File: src/rtl/serial_cfg_pkg.sv
// Shared types and field layout for the backend serial configuration link.
package serial_cfg_pkg;

  typedef enum logic [1:0] {IDLE, LOW, HIGH, TAIL} state_t;

  localparam int CFG_WIDTH   = 5;
  localparam int GAIN_A1_LSB = 0;
  localparam int GAIN_A1_W   = 3;
  localparam int GAIN_A2_LSB = 3;
  localparam int GAIN_A2_W   = 2;

  function automatic logic [CFG_WIDTH-1:0] pack_gains(
    input logic [GAIN_A2_W-1:0] a2,
    input logic [GAIN_A1_W-1:0] a1
  );
    return {a2, a1};
  endfunction

endpackage

File: src/rtl/sclk_divider.sv
// Phase counter: one-cycle phase_end every CLK_DIV cycles while en, cleared otherwise.
module sclk_divider #(
  parameter int CLK_DIV = 4
) (
  input  logic gclk,
  input  logic grst_n,
  input  logic en,
  output logic phase_end
);

  localparam int CW = $clog2(CLK_DIV);
  localparam logic [CW-1:0] LAST = CW'(CLK_DIV - 1);

  logic [CW-1:0] cnt;

  assign phase_end = en && (cnt == LAST);

  always_ff @(posedge gclk or negedge grst_n) begin
    if (!grst_n)                cnt <= '0;
    else if (!en || phase_end)  cnt <= '0;
    else                        cnt <= cnt + 1'b1;
  end

endmodule

File: src/rtl/serial_cfg_tx.sv
// Shifts a parallel config word MSB-first over sclk/sdin with a start/busy/done handshake.
module serial_cfg_tx
  import serial_cfg_pkg::*;
#(
  parameter int WIDTH   = CFG_WIDTH,
  parameter int CLK_DIV = 4
) (
  input  logic             i_clk,
  input  logic             i_resetbAll,
  input  logic             i_start,
  input  logic [WIDTH-1:0] i_data,
  output logic             o_busy,
  output logic             o_done,
  output logic             o_sclk,
  output logic             o_sdin
);

  localparam int IW = (WIDTH > 1) ? $clog2(WIDTH) : 1;

  generate
    if (CLK_DIV < 2) begin : g_bad_div
      $error("serial_cfg_tx: CLK_DIV must be >= 2");
    end
  endgenerate

  state_t           state;
  logic [WIDTH-1:0] shreg;
  logic [IW-1:0]    idx;
  logic             run;
  logic             phase_end;

  assign run = (state != IDLE);

  sclk_divider #(.CLK_DIV(CLK_DIV)) u_div (
    .gclk      (i_clk),
    .grst_n    (i_resetbAll),
    .en        (run),
    .phase_end (phase_end)
  );

  // sdin is loaded one phase ahead so it is already valid for the whole LOW phase.
  always_ff @(posedge i_clk or negedge i_resetbAll) begin
    if (!i_resetbAll) begin
      state  <= IDLE;
      shreg  <= '0;
      idx    <= '0;
      o_busy <= 1'b0;
      o_done <= 1'b0;
      o_sclk <= 1'b0;
      o_sdin <= 1'b0;
    end else begin
      o_done <= 1'b0;
      case (state)
        IDLE: if (i_start) begin
          shreg  <= i_data;
          idx    <= IW'(WIDTH - 1);
          o_sdin <= i_data[WIDTH-1];
          o_busy <= 1'b1;
          state  <= LOW;
        end
        LOW: if (phase_end) begin
          o_sclk <= 1'b1;
          state  <= HIGH;
        end
        HIGH: if (phase_end) begin
          o_sclk <= 1'b0;
          if (idx == '0) begin
            o_sdin <= 1'b0;
            state  <= TAIL;
          end else begin
            idx    <= idx - 1'b1;
            o_sdin <= shreg[idx - 1'b1];
            state  <= LOW;
          end
        end
        TAIL: if (phase_end) begin
          o_busy <= 1'b0;
          o_done <= 1'b1;
          state  <= IDLE;
        end
        default: state <= IDLE;
      endcase
    end
  end

endmodule

File: config.mk
export PLATFORM = asap7
export DESIGN_NAME = serial_cfg_tx
export DESIGN_NICKNAME = d
export VERILOG_FILES = /design/src/rtl/serial_cfg_pkg.sv /design/src/rtl/sclk_divider.sv /design/src/rtl/serial_cfg_tx.sv
export SDC_FILE = /design/constraint.sdc
export NUM_CORES = 1
export LEC_CHECK = 0
export ABC_AREA = 1
export BUFFER_PORTS_ARGS = -buffer_cell BUFx3_ASAP7_75t_R
export CAP_MARGIN = 30
export CORE_MARGIN = 2.5
export CORE_UTILIZATION = 57
export CORNER = TC
export CTS_CLUSTER_SIZE = 10
export DETAILED_ROUTE_END_ITERATION = 10
export MAX_ROUTING_LAYER = M5
export PLACE_DENSITY = 0.79
export SLEW_MARGIN = 20
export SYNTH_ARGS = -nofsm -noshare
export SYNTH_HDL_FRONTEND = slang
export SYNTH_SLANG_ARGS = --single-unit
File: constraint.sdc
# times in ps, capacitances in fF
create_clock -name i_clk -period 270 [get_ports i_clk]
set_input_delay 13.5 -clock i_clk [delete_from_list [all_inputs] [get_ports i_clk]]
set_output_delay 13.5 -clock i_clk [all_outputs]
set_load 0.5 [all_outputs]
; Word level (Yosys, flattened, before mapping)
; Cells that the tools add are included.
[totals]
output_inout_bits = 4
register_bits = 16
[classes]
muxes = 24
n_lt_le_gt_ge = 1
n_eq_ne = 9
add_sub_neg = 2
reduce_logical = 15
[op_table]
columns = operator, count
row1 = $mux 2, 6
row2 = $mux 1, 9
row3 = $mux 3, 3
row4 = $reduce_and 3->1, 3
row5 = $pmux 2 s4, 1
row6 = $reduce_and 4->1, 2
row7 = $reduce_bool 2->1, 4
row8 = $eq 2x2->1 const B, 3
row9 = $ne 2x1->1 const B, 3
row10 = $pmux 1 s2, 3
row11 = $pmux 3 s2, 1
row12 = $lt 3x4->1 const B, 1
row13 = $ne 2x2->1 const B, 2
row14 = $bmux 1 s3, 1
row15 = $logic_not 3->1, 1
row16 = $sub 3x1->3 const B, 1
row17 = $add 2x1->2 const B, 1
row18 = $eq 2x1->1 const B, 1
row19 = $logic_not 2->1, 1
row20 = $reduce_and 2->1, 1
row21 = $logic_and 1x1->1, 1
row22 = $logic_not 1->1, 1
row23 = $logic_or 1x1->1, 1

; Logic depth before layout (Yosys ltp)
[depth]
ltp_word = 6
depth_mapped = 7
mapped_depth_nobuf = 6

; Hierarchy
; Synthesis repeated with hierarchy kept, for this count alone.
[hier_totals]
cells_unflattened = 90
area_unflattened_um2 = 13.035
[by_module_without_submodules]
columns = module, instances, cells_per_inst, area_each_um2
row1 = serial_cfg_tx, 1, 80, 11.591
row2 = sclk_divider, 1, 10, 1.443

; Worst setup path before layout
; No wires, ideal clock.
[synth_path]
kind = register to register
start = register state[1]
end = register o_sdin
arrival_ps = 178.5
slack_ps = 69.1
period_less_slack_ps = 200.9
path_stages_with_launch = 8
required_ps = 247.6
path_buffers = 1
path_cell_list = DFFASRHQNx1 BUFx6f INVx4 NAND2x2 NOR2x2 NOR2x2 AND2x4 AOI21x1
[synth_between]
elab_chain_len = 4
word_cells_on_any_way = 9
[synth_lines]
columns = item, line
row1 = "start, declared", serial_cfg_tx.sv:26  ; state_t state;
row2 = "start signal, assigned", serial_cfg_tx.sv:44  ; state <= IDLE;
row3 = "start signal, assigned", serial_cfg_tx.sv:59  ; state <= LOW;
row4 = "start signal, assigned", serial_cfg_tx.sv:63  ; state <= HIGH;
row5 = $reduce_bool 2->1, serial_cfg_tx.sv:32  ; assign run = (state != IDLE);
row6 = $logic_and 1x1->1, sclk_divider.sv:16  ; assign phase_end = en && (cnt == LAST);
row7 = $ne 2x1->1 (no source line), -
row8 = $reduce_and 3->1 (no source line), -
row9 = "end signal, assigned", serial_cfg_tx.sv:57  ; o_sdin <= i_data[WIDTH-1];
row10 = "end signal, assigned", serial_cfg_tx.sv:72  ; o_sdin <= shreg[idx - 1'b1];
row11 = "end, declared", serial_cfg_tx.sv:15  ; output logic o_sdin
; Parallel ways exist; a longest one is shown, timed or not.
; A chain may end at the register's enable or synchronous reset.

; Worst setup path in the final report
; Ends and elaborated chain as after synthesis.

==> out/metrics.cfg <==
[detailed_routing]
ant_nets=0
m3_wirelength_um=107
avgViaCountPerCell=5.41
detail_route.wl_per_cell_um=1.42
detail_route.iter0.violations=18
drt_pre_antenna_iters=2
detailroute.via_count=898
wl_m4_um=19
drc_errors=0
drt-total-wl_um=236
route.layer.m2.wl_um=103

[die]
io_pins=12
num_rows=17
placeableCoreArea_sq_um=22.8
floorplan.initialDensity_pct=63.4
die_y_um=10.0
die-area_sq_um=101
horizontal_die_dimension_um=10.0

[worst_setup_path]
critPathBufInv=1
worst_path_largest_cell_delay_ps=95
timing.critical_path.arrival_ps=263
worstPathRequired_ps=299
setup.worst_path.class=reg2reg
cp-start-kind=flop
largest_fanout_of_any_net_on_the_critical_path=7
cpMostUsedCell=NOR2x2_ASAP7_75t_R
path_delay_family=flip-flops
end_kind=flop
cell_by_cell_trace_of_the_critical_path=INVx4 > NAND2x2 > NOR2x2 > NOR2x2 > AND2x4 > AOI21x1
cp_slowest_cell=DFFASRHQNx1_ASAP7_75t_R

[clocking]
cts.repair.resized=0
cts_tree=built
cts.sink_count=16
cts-buffers-inserted=3
insertion_delay_ps=43
ctsRootBufferMaster=BUFx2_ASAP7_75t_R
worst_setup_hold_path_clk_slew_ps=27
cts_max_path_buffers=2
count_of_h_tree_levels_built_during_cts=1

[yosys]
synthesis.instances=100
synth_top_area_share_pct=41.9
synth.top_cells.by_area=DFFASRHQNx1_ASAP7_75t_R 42%, OAI21x1_ASAP7_75t_R 9.7%, NOR2x1_ASAP7_75t_R 6.0%
yosys_register_bits=16
yosysTopAreaCell=DFFASRHQNx1_ASAP7_75t_R
ys_types=22
synth.yosys.warnings=1
syn_avg_cell_area_sq_um=0.145
synthesis.area_sq_um=14.5
synth.yosys.seq_area_share_pct=41.9

[layout]
post-route-util_pct=74.2
n_antenna_cell=0
drive_above_1_share_pct=25.0
syn2layout_area_growth_pct=16.9
finish.instance_area_sq_um=16.9
design.final.nets=142
layout_common_cells=16 x INVx1_ASAP7_75t_R, 16 x DFFASRHQNx1_ASAP7_75t_R, 16 x TIEHIx1_ASAP7_75t_R

[timing]
hold_viol_final=0
maxClockFrequency_ghz=4.26
tightestPinTransition_ps=85.5
setup_tns_ps=0
holdWs_ps=4.50
final_min_period_over_clock_period_pct=86.9
slew_viol_final=0
grt_setup_unrepaired=false
finalWorstPathRequiredPeriod_ps=235
tightest_slew_margin_relative_to_the_limit_pct=73.3
finalSetupViolCount=0
skew_ps=3.54

[placement]
placed_area_sq_um=16.1
port_buffers=11
place.detailed.hpwl_um=183
routabilityCongestion=0.521

[run]
max_cap_violations=0

[power_and_ir_drop]
cell_internal_pwr_mw=0.208
power.net_switching_mw=0.170
power_share_of_the_combinational_group_pct=50.9
design_power_total_mw=0.378
power_frac_clock_pct=8.5
power.switching_fraction_pct=45.1
leakagePower_nw=10.7
power.share.sequential_pct=40.6
power_density_mw_per_mm2=22300
vdd_drop_max_mv=8.12

[min_path]
holdCritPathClass=in2reg

[grt]
first_global_vias=832
grt.total_usage_pct=3.99
wire_length_of_the_first_global_routing_pass_um=400
grt_start_max_net_pins=17
gr-total-overflow=0

[outcome]
run_status=completed

[registers in the layout, indices dropped and copies added (netlist names)]
| name | count |
|---|---|
| u_div.cnt | 2 |
| o_busy | 1 |
| o_done | 1 |
| o_sdin | 1 |
| state | 2 |
| idx | 3 |
| o_sclk | 1 |
| shreg | 5 |
[power groups by stage]
stage                     Combinational, mW  Sequential [mW]  Clock (mW)
final                                 0.192            0.154      0.0322
after global routing                  0.203            0.156      0.0355
after CTS                             0.193            0.153      0.0331
after detailed placement              0.190            0.155           0
after global placement                0.188            0.155           0
after floorplan                       0.208            0.136           0
[path summary, 6_finish.rpt]
path / slack [ps] / end / cells past startpoint / startpoint
max: 35 / o_sdin$_DFFE_PN0P_ / 6 / state[1]$_DFFE_PN0P_
min: 4 / shreg[1]$_DFFE_PN0P_ / 3 / i_data[1]
max reg2reg: 35 / o_sdin$_DFFE_PN0P_ / 6 / state[1]$_DFFE_PN0P_
min reg2reg: 56 / o_sclk$_DFFE_PN0P_ / 1 / o_sclk$_DFFE_PN0P_
max in group asynchronous: 230 / o_busy$_DFFE_PN0P_ / 4 / i_resetbAll
min in group asynchronous: 17 / idx[2]$_DFFE_PN0P_ / 4 / i_resetbAll
[kinds of logic after synthesis]
group / synth area share, %
simple gates: 22.1
other cells: 0.302
buf+inv: 12.7
compound gates: 23.0
flops: 41.9
[area by class of cell]
class / instances / area, sq um
Tie cell: 16 / 0.700
Timing Repair Buffer: 20 / 1.63
Multi-Input combinational cell: 60 / 6.52
Clock buffer: 3 / 0.219
Inverter: 17 / 0.787
Fill cell: 120 / 5.89
Tap cell: 34 / 0.991
Sequential cell: 16 / 6.07
[per-layer routing]
metal | part of all wire (%) | global-route usage, % | up-vias
M1 | - | - | 362
M2 | 44 | 7.14 | 495
M3 | 45 | 5.27 | 35
M4 | 8.1 | 1.94 | 6
M5 | 2.5 | 0.693 | 0
M6 | 0 | - | 0
M7 | 0 | - | -
[synth_stat cells]
cell                      n
INVx1_ASAP7_75t_R        16
NOR2x1_ASAP7_75t_R       10
AND2x2_ASAP7_75t_R        2
INVx4_ASAP7_75t_R         1
OAI22x1_ASAP7_75t_R       1
AND2x4_ASAP7_75t_R        1
OAI21x1_ASAP7_75t_R      12
BUFx3_ASAP7_75t_R         1
BUFx12f_ASAP7_75t_R       2
DFFASRHQNx1_ASAP7_75t_R  16
TIEHIx1_ASAP7_75t_R       1
AOI21x1_ASAP7_75t_R       6
NAND2x1_ASAP7_75t_R       8
AOI211x1_ASAP7_75t_R      1
OA21x2_ASAP7_75t_R        2
NAND2x2_ASAP7_75t_R       1
AO21x1_ASAP7_75t_R        8
AND3x4_ASAP7_75t_R        1
BUFx6f_ASAP7_75t_R        3
OR3x1_ASAP7_75t_R         2
NOR2x2_ASAP7_75t_R        2
NAND3x1_ASAP7_75t_R       3
[metrics by stage]
step,setup slack (ps),instances
detailed placement,35.8,155
global placement,39.5,155
global route,28.2,166
floorplan,69.1,115
finish,35.4,166
CTS,37.2,165
[worst register-to-register path: stages, from the launching register on]
cell and delay (ps):
DFFASRHQNx1_ASAP7_75t_R 95, INVx4_ASAP7_75t_R 22, NAND2x2_ASAP7_75t_R 19, NOR2x2_ASAP7_75t_R 22
NOR2x2_ASAP7_75t_R 24, AND2x4_ASAP7_75t_R 27, AOI21x1_ASAP7_75t_R 11
[repair_timing]
action,in CTS,in global routing
setup buffers,0,0
hold buffers,7,1
hold endpoints to repair,21,4
(Power assumes the default switching activity.)
